`config.mk`:
```
export PLATFORM = asap7
export DESIGN_NAME = rect_scan
export DESIGN_NICKNAME = d
export VERILOG_FILES = /design/src/rtl/rect_pkg.sv /design/src/rtl/rect_corner_check.sv /design/src/rtl/rect_scan.sv
export SDC_FILE = /design/constraint.sdc
export NUM_CORES = 1
export LEC_CHECK = 0
export BUFFER_PORTS_ARGS = -buffer_cell BUFx4_ASAP7_75t_R
export CAP_MARGIN = 20
export CORE_MARGIN = 3
export CORE_UTILIZATION = 50
export CORNER = BC
export CTS_BUF_LIST = BUFx2_ASAP7_75t_R
export DETAILED_ROUTE_END_ITERATION = 10
export HOLD_SLACK_MARGIN = 15.0
export PLACE_DENSITY_LB_ADDON = 0.3
export SLEW_MARGIN = 20
export SYNTH_ARGS = -nofsm -noshare
export SYNTH_HDL_FRONTEND = slang
export SYNTH_HIERARCHICAL = 1
export SYNTH_MINIMUM_KEEP_SIZE = 0
export SYNTH_SLANG_ARGS = --single-unit
```
`constraint.sdc`:
```
# times in ps, capacitances in fF
create_clock -name clk -period 875 [get_ports clk]
set_clock_uncertainty 5 [all_clocks]
set_input_delay 43.75 -clock clk [delete_from_list [all_inputs] [get_ports clk]]
set_output_delay 43.75 -clock clk [all_outputs]
set_load 2 [all_outputs]
```
`src/rtl/rect_pkg.sv`:
```
// ============================================================================
// Module  : rect_pkg
// Brief   : Shared types and helpers for the rectangle-loop pipeline.
// Revision: 1.0 - initial release
// ============================================================================
`default_nettype none

package rect_pkg;

   typedef enum logic [1:0] {
      ST_IDLE  = 2'd0,
      ST_SCAN  = 2'd1,
      ST_OFFER = 2'd2,
      ST_DONE  = 2'd3
   } rect_state_e;

   // Fields are wide enough for any practical matrix; users slice to RW/CW.
   typedef struct packed {
      logic [7:0] r1;
      logic [7:0] c1;
      logic [7:0] r2;
      logic [7:0] c2;
   } rect_cand_t;

   // Element (r,c) lives at this bit, so (0,0) is the MSB.
   function automatic int bit_idx(input int r, input int c, input int rows, input int cols);
      return rows * cols - 1 - (r * cols + c);
   endfunction

endpackage

`default_nettype wire

```
`src/rtl/rect_corner_check.sv`:
```
// ============================================================================
// Module  : rect_corner_check
// Brief   : Extracts the four corners of a candidate and flags a switchable
//           checkerboard (a==d, b==c, a!=b).
// Revision: 1.0 - initial release
// ============================================================================
`default_nettype none

module rect_corner_check
   import rect_pkg::*;
#(
   parameter int ROWS = 4,
   parameter int COLS = 4
) (
   input  logic [ROWS*COLS-1:0] mat,
   input  rect_cand_t           cand,
   output logic                 match
);

   localparam int IW = $clog2(ROWS * COLS);

   logic [IW-1:0] w_ia, w_ib, w_ic, w_id;
   logic          w_a, w_b, w_c, w_d;

   always_comb begin
      w_ia  = IW'(bit_idx(int'(cand.r1), int'(cand.c1), ROWS, COLS));
      w_ib  = IW'(bit_idx(int'(cand.r1), int'(cand.c2), ROWS, COLS));
      w_ic  = IW'(bit_idx(int'(cand.r2), int'(cand.c1), ROWS, COLS));
      w_id  = IW'(bit_idx(int'(cand.r2), int'(cand.c2), ROWS, COLS));
      w_a   = mat[w_ia];
      w_b   = mat[w_ib];
      w_c   = mat[w_ic];
      w_d   = mat[w_id];
      match = (w_a == w_d) && (w_b == w_c) && (w_a != w_b);
   end

endmodule

`default_nettype wire

```
`src/rtl/rect_scan.sv`:
```
// ============================================================================
// Module  : rect_scan
// Brief   : Enumerates every rectangle of a binary matrix and offers the
//           switchable ones over valid/ready. Define RECT_SCAN_APPLY_EN to
//           flip accepted corners in the internal matrix.
// Revision: 1.0 - initial release
// ============================================================================
`default_nettype none

module rect_scan
   import rect_pkg::*;
#(
   parameter int ROWS = 4,
   parameter int COLS = 4
) (
   input  logic                               clk,
   input  logic                               rst_n,
   input  logic                               start,
   input  logic [ROWS*COLS-1:0]               m_in,
   output logic                               busy,
   output logic                               rect_valid,
   input  logic                               rect_ready,
   output logic [$clog2(ROWS)-1:0]            r1,
   output logic [$clog2(ROWS)-1:0]            r2,
   output logic [$clog2(COLS)-1:0]            c1,
   output logic [$clog2(COLS)-1:0]            c2,
   output logic                               done,
   output logic [$clog2((ROWS*(ROWS-1)/2)*(COLS*(COLS-1)/2)+1)-1:0] count
);

   localparam int RW    = $clog2(ROWS);
   localparam int CW    = $clog2(COLS);
   localparam int N     = ROWS * COLS;
   localparam int NCAND = (ROWS * (ROWS - 1) / 2) * (COLS * (COLS - 1) / 2);
   localparam int KW    = $clog2(NCAND + 1);

   localparam logic [1:0] c_IDLE  = ST_IDLE;
   localparam logic [1:0] c_SCAN  = ST_SCAN;
   localparam logic [1:0] c_OFFER = ST_OFFER;
   localparam logic [1:0] c_DONE  = ST_DONE;

   localparam logic [7:0] c_RMAX  = 8'(ROWS - 1);
   localparam logic [7:0] c_CMAX  = 8'(COLS - 1);
   localparam rect_cand_t c_FIRST = {8'd0, 8'd0, 8'd1, 8'd1};
   localparam rect_cand_t c_LAST  = {8'(ROWS - 2), 8'(COLS - 2), 8'(ROWS - 1), 8'(COLS - 1)};
   localparam logic [KW-1:0] c_NCAND = KW'(NCAND);

   logic [1:0]    r_state;
   logic [N-1:0]  r_mat;
   rect_cand_t    r_cand;
   rect_cand_t    w_next;
   logic          w_last;
   logic          w_match;
   logic [KW-1:0] r_count;
   logic [RW-1:0] r_r1, r_r2;
   logic [CW-1:0] r_c1, r_c2;
   logic [N-1:0]  w_mat_hs;

   rect_corner_check #(
      .ROWS (ROWS),
      .COLS (COLS)
   ) u_check (
      .mat   (r_mat),
      .cand  (r_cand),
      .match (w_match)
   );

   // c2 innermost, then r2, then c1, with r1 outermost.
   always_comb begin
      w_next = r_cand;
      if (r_cand.c2 != c_CMAX) begin
         w_next.c2 = r_cand.c2 + 8'd1;
      end else if (r_cand.r2 != c_RMAX) begin
         w_next.r2 = r_cand.r2 + 8'd1;
         w_next.c2 = r_cand.c1 + 8'd1;
      end else if (r_cand.c1 != c_CMAX - 8'd1) begin
         w_next.c1 = r_cand.c1 + 8'd1;
         w_next.r2 = r_cand.r1 + 8'd1;
         w_next.c2 = r_cand.c1 + 8'd2;
      end else begin
         w_next.r1 = r_cand.r1 + 8'd1;
         w_next.c1 = 8'd0;
         w_next.r2 = r_cand.r1 + 8'd2;
         w_next.c2 = 8'd1;
      end
      w_last = (r_cand == c_LAST);
   end

`ifdef RECT_SCAN_APPLY_EN
   // Accepted corners are flipped so later candidates see the flipped matrix.
   logic [N-1:0] w_mask;
   always_comb begin
      w_mask = '0;
      w_mask[$clog2(N)'(bit_idx(int'(r_cand.r1), int'(r_cand.c1), ROWS, COLS))] = 1'b1;
      w_mask[$clog2(N)'(bit_idx(int'(r_cand.r1), int'(r_cand.c2), ROWS, COLS))] = 1'b1;
      w_mask[$clog2(N)'(bit_idx(int'(r_cand.r2), int'(r_cand.c1), ROWS, COLS))] = 1'b1;
      w_mask[$clog2(N)'(bit_idx(int'(r_cand.r2), int'(r_cand.c2), ROWS, COLS))] = 1'b1;
      w_mat_hs = r_mat ^ w_mask;
   end
`else
   assign w_mat_hs = r_mat;
`endif

   always_ff @(posedge clk or negedge rst_n) begin
      if (!rst_n) begin
         r_state <= c_IDLE;
         r_mat   <= '0;
         r_cand  <= '0;
         r_count <= '0;
         r_r1    <= '0;
         r_r2    <= '0;
         r_c1    <= '0;
         r_c2    <= '0;
      end else begin
         case (r_state)
            c_IDLE: begin
               if (start) begin
                  r_mat   <= m_in;
                  r_count <= '0;
                  r_cand  <= c_FIRST;
                  r_state <= c_SCAN;
               end
            end
            c_SCAN: begin
               if (w_match) begin
                  r_r1    <= r_cand.r1[RW-1:0];
                  r_r2    <= r_cand.r2[RW-1:0];
                  r_c1    <= r_cand.c1[CW-1:0];
                  r_c2    <= r_cand.c2[CW-1:0];
                  r_state <= c_OFFER;
               end else if (w_last) begin
                  r_state <= c_DONE;
               end else begin
                  r_cand  <= w_next;
               end
            end
            c_OFFER: begin
               if (rect_ready) begin
                  r_mat <= w_mat_hs;
                  if (r_count != c_NCAND) begin
                     r_count <= r_count + KW'(1);
                  end
                  if (w_last) begin
                     r_state <= c_DONE;
                  end else begin
                     r_cand  <= w_next;
                     r_state <= c_SCAN;
                  end
               end
            end
            c_DONE:  r_state <= c_IDLE;
            default: r_state <= c_IDLE;
         endcase
      end
   end

   assign busy       = (r_state != c_IDLE);
   assign rect_valid = (r_state == c_OFFER);
   assign done       = (r_state == c_DONE);
   assign r1         = r_r1;
   assign r2         = r_r2;
   assign c1         = r_c1;
   assign c2         = r_c2;
   assign count      = r_count;

endmodule

`default_nettype wire
```
==> results.ini, run 1 <==
[outcome]
status = complete, no violations

[clock_network]
postCtsSetupBuffers = 0
cts_tree = done
clk_path_buf_depth = 2
numCtsBuffers = 9
clk_latency_ps = 47
holdBufCountCts = 1
root_buffer = BUFx2
cts.sinks = 64
clkTransAtPathRegs_ps = 24
cts_max_level = 3
cts_resized = 0

[routing]
wl_per_cell_um = 1.90
drtIter0Drc = 220
drc = 0
vias_per_cell = 6.99
ant_nets = 0
wl_um = 1340
vias = 4931
dr.pass1.iters = 4

[global_routing]
grt_usage_pct = 5.14
grt_pass1_wl_um = 2180
first_global_vias = 4544
grt_max_degree = 65
grt_overflow = 0

[timing]
maxSlewHeadroom_pct = 61.1
finalHoldViolations = 0
tns_ps = 0
fin_crit_sh_pct = 46.9
clock.fmax_ghz = 2.44
rsz0062_at_grt = no
tightest_slew_ps = 124
slew_violations = 0
setup_ws_ps = 464
fin_crit_ps = 411
setup_viol = 0

[floorplan]
io_pins = 37
rows = 42
die_height_um = 17.7
initial_core_util_pct = 51.8
coreArea_um2 = 132
die_w_um = 17.7
die-area_um2 = 313

[power]
pwr_density_cell_nw_per_um2 = 1770
leakage_uw = 0.0460
ir_worst_vdd_mv = 0.647

[min_path]
hold_class = in2async

[run]
maxCapViolCount = 0

[place]
gp_congestion = 0.527
dp_cells = 679
dp_hpwl_um = 1020
preCtsSetupSlack_ps = 474
portBuffers = 36
postPlaceCellArea_um2 = 74.3

[finish]
antenna_cells = 0
stdcell_count = 705
finalInstanceArea_um2 = 76.2
area_delta_synth_final_pct = 11.2
nNetsFinal = 636
layout-drive-gt1-share_pct = 30.9

[worst_setup_path]
required_ps = 902
crit_fanout = 15
startpoint_type = flip-flop
critPathKind = reg2reg
crit_arrival_ps = 438
end_kind = flip-flop

[logic_synthesis]
avgSynthCellArea_um2 = 0.130
synth_warnings = 33
synth_area_um2 = 68.5
syn_inst = 525

==> cell usage in the layout, fill, tap and decap left out, types with 2 or more instances in the layout <==
cell type,n
AND2x2,30
AND2x4,2
AND3x1,21
AND4x1,9
AND4x2,4
AND5x2,2
AO21x1,47
AO21x2,3
AO221x1,4
AO22x1,8
AO32x1,12
AOI21x1,6
BUFx2,22
BUFx4,36
DFFASRHQNx1,64
INVx1,75
INVx2,5
INVx3,2
NAND2x1,45
NAND3x1,2
NOR2x1,12
OA211x2,20
OA21x2,14
OA33x2,2
OAI21x1,15
OR2x2,15
OR3x1,21
OR4x1,15
OR5x1,3
TIEHIx1,64
XNOR2x1,4
XNOR2x2,20
XOR2x2,9
==> layer usage <==
layer / vias up / wire, um / global-route usage (%)
M1: 1910 / - / -
M2: 2747 / 506 / 11.5
M3: 251 / 634 / 9.65
M4: 23 / 164 / 2.43
M5: 0 / 30 / 1.56
M6: 0 / 0 / 0
M7: - / 0 / 0
==> metrics by stage <==
step | util [%] | hold WS [ps] | total power [uW]
final | 57.6 | 17.7 | 135
after global routing | 57.6 | 15.8 | 141
after detailed placement | 56.2 | 42.4 | 76.7
after floorplan | - | 21.8 | 71.4
after global placement | 56.2 | 41.9 | 76.6
after CTS | 57.1 | 16.7 | 135
==> cell type report <==
type,count,area [um2]
Multi-Input combinational cell,353,37.6
Fill cell,735,56.1
Tap cell,84,2.45
Clock buffer,12,0.875
Sequential cell,64,24.3
Timing Repair Buffer,46,4.40
Inverter,78,3.46
Clock inverter,4,0.262
Tie cell,64,2.80
==> power breakdown <==
part	switching (uW)	internal (uW)
combinational	5.50	3.39
sequential	0	66.4
clock	39.6	19.9
==> worst max-delay path: stages, from the launching register on <==
cell and delay, ps:
DFFASRHQNx1 79, INVx1 42, AND2x4 27, XNOR2x1 19, OR2x2 19, OA33x2 25, AND3x1 16, AND4x1 14
AO21x2 20, OA21x2 22, OR3x1 31, NOR3x2 25, AND4x2 31, OR2x2 15
==> flip-flops by register name, summed over array words and instances, names as in the netlist <==
signal   cells
c2           2
r_cand      32
r2           2
c1           2
count        6
r1           2
r_state      2
r_mat       16
==> final timing paths <==
path / slack, ps / depth (start not counted) / to / start
max reg2reg: 464 / 13 / r_cand[11] / r_cand[24]
min: 18 / 2 / c2[1] / rst_n
max in group asynchronous: 810 / 2 / r_cand[13] / rst_n
max: 464 / 13 / r_cand[11] / r_cand[24]
min in group clk: 21 / 3 / r_mat[9] / m_in[9]
min reg2reg: 43 / 2 / count[5] / count[5]
Power figures use the tool's default switching activity.
==> run 2: changes to the inputs <==
ABC_AREA = 1   (was unset)
clock period = 360 ps   (was 875 ps; I/O delays follow)
==> results.ini, run 2 <==
[outcome]
status = complete, no violations

[routing]
drc = 0
wl_per_cell_um = 1.92
vias = 6419
wl_um = 1880
vias_per_cell = 6.56
dr.pass1.iters = 4
ant_nets = 0
drtIter0Drc = 147

[finish]
fin_util_pct = 61.3
area_delta_synth_final_pct = 18.6
antenna_cells = 0
mostFrequentLayoutCell = INVx1
regMostFlops = r_cand
final_cell_mix = INVx1 (96), NOR2x1 (91), NAND2x1 (90)
layout-drive-gt1-share_pct = 29.6
nNetsFinal = 900
largest_register_ffs = 32

[logic_synthesis]
synth_area_um2 = 85.7
synth-seq-cells = 64
synth_ff_type = DFFASRHQNx1
synth_xor_area_share_pct = 6.36
synthTopCellsByArea = DFFASRHQNx1 (28%), OAI21x1 (9.8%), NOR2x1 (9.3%), NAND2x1 (9.2%), AOI21x1 (7.1%)
avgSynthCellArea_um2 = 0.123
synth_comb_area_leader = simple AND/OR/NAND/NOR gates
syn_inst = 697
async_reset_ff_share_pct = 100
yosysTopAreaCell = DFFASRHQNx1
synth_warnings = 33
synth_most_common_cell = INVx1
synthAdderAreaFrac_pct = 0
synth-compound-area-share_pct = 25.2
synth_common_cells = INVx1 (99), NOR2x1 (91), NAND2x1 (90)
yosys.area_share.simple_pct = 29.9
ys_seq_area_share_pct = 28.3
synth_top_area_share_pct = 28.3
synth_cell_type_count = 35

[global_routing]
grt_overflow = 0
first_global_vias = 6076
grt_max_degree = 65
grt_usage_pct = 6.18
grt_pass1_wl_um = 3010

[clock_network]
cts.sinks = 64
numCtsBuffers = 9
cts_max_level = 3
root_buffer = BUFx2
clk_latency_ps = 50
cts_tree = done
clk_path_buf_depth = 2
clkTransAtPathRegs_ps = 30

[place]
portBuffers = 36
dp_hpwl_um = 1380
gp_congestion = 0.556

[run]
maxCapViolCount = 0

[worst_setup_path]
cp_slowest_cell = DFFASRHQNx1
crit_family = simple AND/OR/NAND/NOR gates
critical_path.max_stage_delay_ps = 54
crit_fanout = 16
required_ps = 390
startpoint_type = flip-flop
critPathKind = reg2reg
crit_arrival_ps = 377
critical_path.most_common_cell = NOR2x1
end_kind = flip-flop
path_cells = INVx1, XOR2x2, XOR2x2, INVx1, OAI21x1, NAND2x1, NOR2x1, NAND2x1, NAND2x2, AND3x1, NOR3x2, OAI21x1, BUFx6f, NOR2x1, NOR2x1, AOI21x1
worst-path-buf-inv = 3

[power]
power.share.sequential_pct = 17.2
power_uw = 2280
combPwrFrac_pct = 75.3
leakage_uw = 0.0553
pwr-share-clk_pct = 7.5
ir_worst_vdd_mv = 6.55
intPower_uw = 1000
netSwitchingPower_uw = 1280
pwr_density_cell_nw_per_um2 = 22400
switching_share_pct = 56.1

[timing]
tightest_slew_ps = 206
clock.fmax_ghz = 2.88
rsz0062_at_grt = no
fin_crit_sh_pct = 96.3
slew_violations = 0
finalHoldViolations = 0
fin_crit_ps = 347
tns_ps = 0
setup_viol = 0
maxSlewHeadroom_pct = 35.5

[floorplan]
initial_core_util_pct = 51.7
rows = 47
coreArea_um2 = 166
die_height_um = 19.1
die_w_um = 19.1
io_pins = 37
die-area_um2 = 365

[min_path]
hold_class = in2reg

## run 2: layout make-up
| class | instances | area [um2] |
|---|---|---|
| inverter | 117 | 5.58 |
| tie | 64 | 2.80 |
| clock buffer | 9 | 0.656 |
| clock inverter | 7 | 0.846 |
| timing repair buffer | 137 | 12.1 |
| multi-input combinational | 487 | 52.7 |
| fill | 850 | 64.2 |
| tap | 94 | 2.74 |
| sequential | 64 | 24.3 |
## run 2: what timing repair did
| action | CTS | global route |
|---|---|---|
| setup buffers | 0 | 3 |
| hold endpoints to repair | 84 | 33 |
| endpoints found under the setup margin | 0 | 21 |
| hold buffers | 73 | 4 |
| gates resized for setup | 0 | 1 |
## run 2: power groups by stage
stage	Sequential, uW	Combinational [uW]	Clock, uW
global placement	395	1600	0
CTS	390	1680	172
global route	397	1790	182
finish	393	1720	170
floorplan	382	1470	0
detailed placement	397	1610	0
## run 2: cell families (layout without fill, tap and decap cells)
family                    Yosys count  in the layout
and+or+nand+nor                   258            258
other                               1             64
AOI/OAI and AO/OA                 195            195
DFF                                64             64
buffers and inverters             145            270
xor gates and xnor gates           34             34
## run 2: routing by layer
layer | part of all wire [%] | GRT usage, % | vias up | wire (um)
M7 | 0 | 0 | - | 0
M6 | 0 | 0 | 0 | 0
M5 | 2.6 | 1.35 | 0 | 49
M4 | 9.3 | 2.00 | 43 | 174
M3 | 52 | 12.9 | 342 | 981
M2 | 36 | 13.5 | 3537 | 673
M1 | - | - | 2497 | -
## run 2: stage by stage
step	cell area (um2)	setup WS (ps)	hold WS (ps)	cells
global placement	93.5	15.6	33.5	881
detailed placement	93.5	5.89	33.6	881
finish	102	13.3	25.8	979
global route	102	0.632	23.0	979
floorplan	88.5	0.985	-3.90	760
CTS	100	1.42	23.9	970
## run 2: tightest hold or removal path, stage by stage
cell,delay (ps)
BUFx2,10
BUFx2,12
BUFx4,17
BUFx2,12
AO21x1,13
BUFx2,12
## run 2: path summary, 6_finish.rpt
path	startpoint	endpoint	slack, ps	depth (start not counted)
max	r_cand[19]	r_cand[8]	13	16
min	m_in[14]	r_mat[14]	26	6
max reg2reg	r_cand[19]	r_cand[8]	13	16
min reg2reg	r_cand[19]	r_cand[19]	37	1
max in group asynchronous	rst_n	r_cand[6]	261	8
min in group asynchronous	rst_n	r_mat[14]	32	7
==> run 3: changes to the inputs <==
clock period = 290 ps   (was 360 ps; I/O delays follow)
==> results.ini, run 3 (synthesis gave the netlist of run 2 again) <==
[floorplan]
io_pins = 37
coreArea_um2 = 166
die_w_um = 19.1
rows = 47
initial_core_util_pct = 51.7
die_height_um = 19.1
die-area_um2 = 365

[run]
maxCapViolCount = 0

[power]
netSwitchingPower_uw = 1690
pwr-share-clk_pct = 6.6
intPower_uw = 1510
ir_worst_vdd_mv = 8.19
power.share.sequential_pct = 15.1
combPwrFrac_pct = 78.3
leakage_uw = 0.0622
pwr_density_cell_nw_per_um2 = 29500
power_uw = 3210
switching_share_pct = 52.8

[finish]
antenna_cells = 0
largest_register_ffs = 32
fin_util_pct = 65.6
final_cell_mix = INVx1 (90), NOR2x1 (90), NAND2x1 (88)
layout-drive-gt1-share_pct = 36.0
nNetsFinal = 963
finalInstanceArea_um2 = 109
area_delta_synth_final_pct = 26.9
fillerInstances = 820
regMostFlops = r_cand

[timing]
clock.fmax_ghz = 3.11
fin_crit_sh_pct = 111
setup_ws_ps = -31.5
slew_violations = 0
tns_ps = -837
fin_crit_ps = 322
maxSlewHeadroom_pct = 23.6
tightest_slew_ps = 244
finalHoldViolations = 0
setup_viol = 32
rsz0062_at_grt = yes

[routing]
wl_m3_um = 944
drc = 0
ant_nets = 0
vias_per_cell = 6.40
wl_m2_um = 695
drtIter0Drc = 99
m4WireLength_um = 195
wl_um = 1900
dr.pass1.iters = 3
wl_per_cell_um = 1.82
vias = 6672

[worst_setup_path]
end_kind = flip-flop
path_cells = INVx5, INVx5, BUFx3, NAND2x1, NAND2x1, AOI21x1, OAI21x1, NAND2x1, NOR2x1, NAND2x1, NAND2x2, AND3x2, NOR3x2, OAI21x1, BUFx6f, AND2x2, AO21x1
startpoint_type = flip-flop
critPathKind = reg2reg
critical_path.most_common_cell = NAND2x1
cp_slowest_cell = DFFASRHQNx1
crit_fanout = 15
required_ps = 322
crit_arrival_ps = 353
critical_path.max_stage_delay_ps = 57

[clock_network]
cts_max_level = 3
clk_path_buf_depth = 2
clkTransAtPathRegs_ps = 32
cts_tree = done
root_buffer = BUFx2
clk_latency_ps = 50
numCtsBuffers = 9
cts.sinks = 64

[place]
portBuffers = 36
dp_hpwl_um = 1430
postPlaceCellArea_um2 = 101
gp_congestion = 0.575
preCtsSetupSlack_ps = -27.9

[global_routing]
grt_pass1_wl_um = 3040
first_global_vias = 6167
grt_max_degree = 65
grt_overflow = 0
grt_usage_pct = 6.28

[min_path]
hold_class = in2async

[outcome]
violations = negative setup slack
status = finished, violations left

## run 3: cell count changes in the layout (fill, tap and decap cells not counted), moves of 2 or more
cell and delta:
AND3x1 -2, AND3x2 +2, BUFx16f -2, BUFx2 -5, BUFx3 +57, BUFx6f +12, INVx1 -6, INVx3 +3
INVx5 +2, NAND2x1 -2, NAND2x2 +2, NAND3x1 -5, NAND3x2 +5
## run 3: power by group through the flow
stage | combinational, uW | sequential [uW] | clock [uW]
global placement | 2340 | 487 | 0
CTS | 2490 | 482 | 214
detailed placement | 2370 | 489 | 0
finish | 2510 | 483 | 212
floorplan | 1890 | 475 | 0
global route | 2610 | 488 | 226
## run 3: per-layer routing
layer  up-vias  track usage, %
M1        2618               -
M2        3633            14.1
M3         376            12.6
M4          43            2.04
M5           2            1.60
M6           0               0
M7           -               0
## run 3: worst max-delay path: cells and delay by family (launching register included)
kind | cells | cell delay (ps)
AOI/OAI and AO/OA | 4 | 50
buffers and inverters | 4 | 64
DFF | 1 | 57
and+or+nand+nor | 9 | 122
## run 3: worst paths after layout
check	depth (start not counted)	slack, ps	end	startpoint
setup / recovery	17	-32	r_cand[4]	r_cand[16]
hold / removal	3	17	r_mat[3]	rst_n
setup reg to reg	17	-32	r_cand[4]	r_cand[16]
hold reg to reg	1	42	r_cand[21]	r_cand[21]
max in group asynchronous	3	202	r_cand[5]	rst_n
min in group clk	7	19	r_state[1]	rect_ready
## run 3: what timing repair did
item | CTS | global route
setup buffers | 4 | 0
pin swaps | 3 | 2
hold buffers | 73 | 0
setup endpoints to repair | 32 | 38
gates resized for setup | 11 | 3
cloned | 1 | 0
endpoints found under the hold margin | 84 | 0
## run 3: area by class of cell
cell class | instances | area [um2] | share of cell area (%)
clock buffer | 9 | 0.656 | 0.603
clock inverter | 7 | 0.860 | 0.791
inverter | 117 | 5.79 | 5.32
multi-input combinational | 487 | 53.6 | 49.3
sequential | 64 | 24.3 | 22.3
tap | 94 | 2.74 | 2.52
tie | 64 | 2.80 | 2.57
timing repair buffer | 200 | 18.1 | 16.6
## run 3: through the flow
step / hold slack, ps / instances
after CTS: 18.3 / 1043
after floorplan: -7.40 / 760
after detailed placement: 30.2 / 949
final: 17.0 / 1042
after global placement: 30.0 / 949
after global routing: 16.8 / 1042
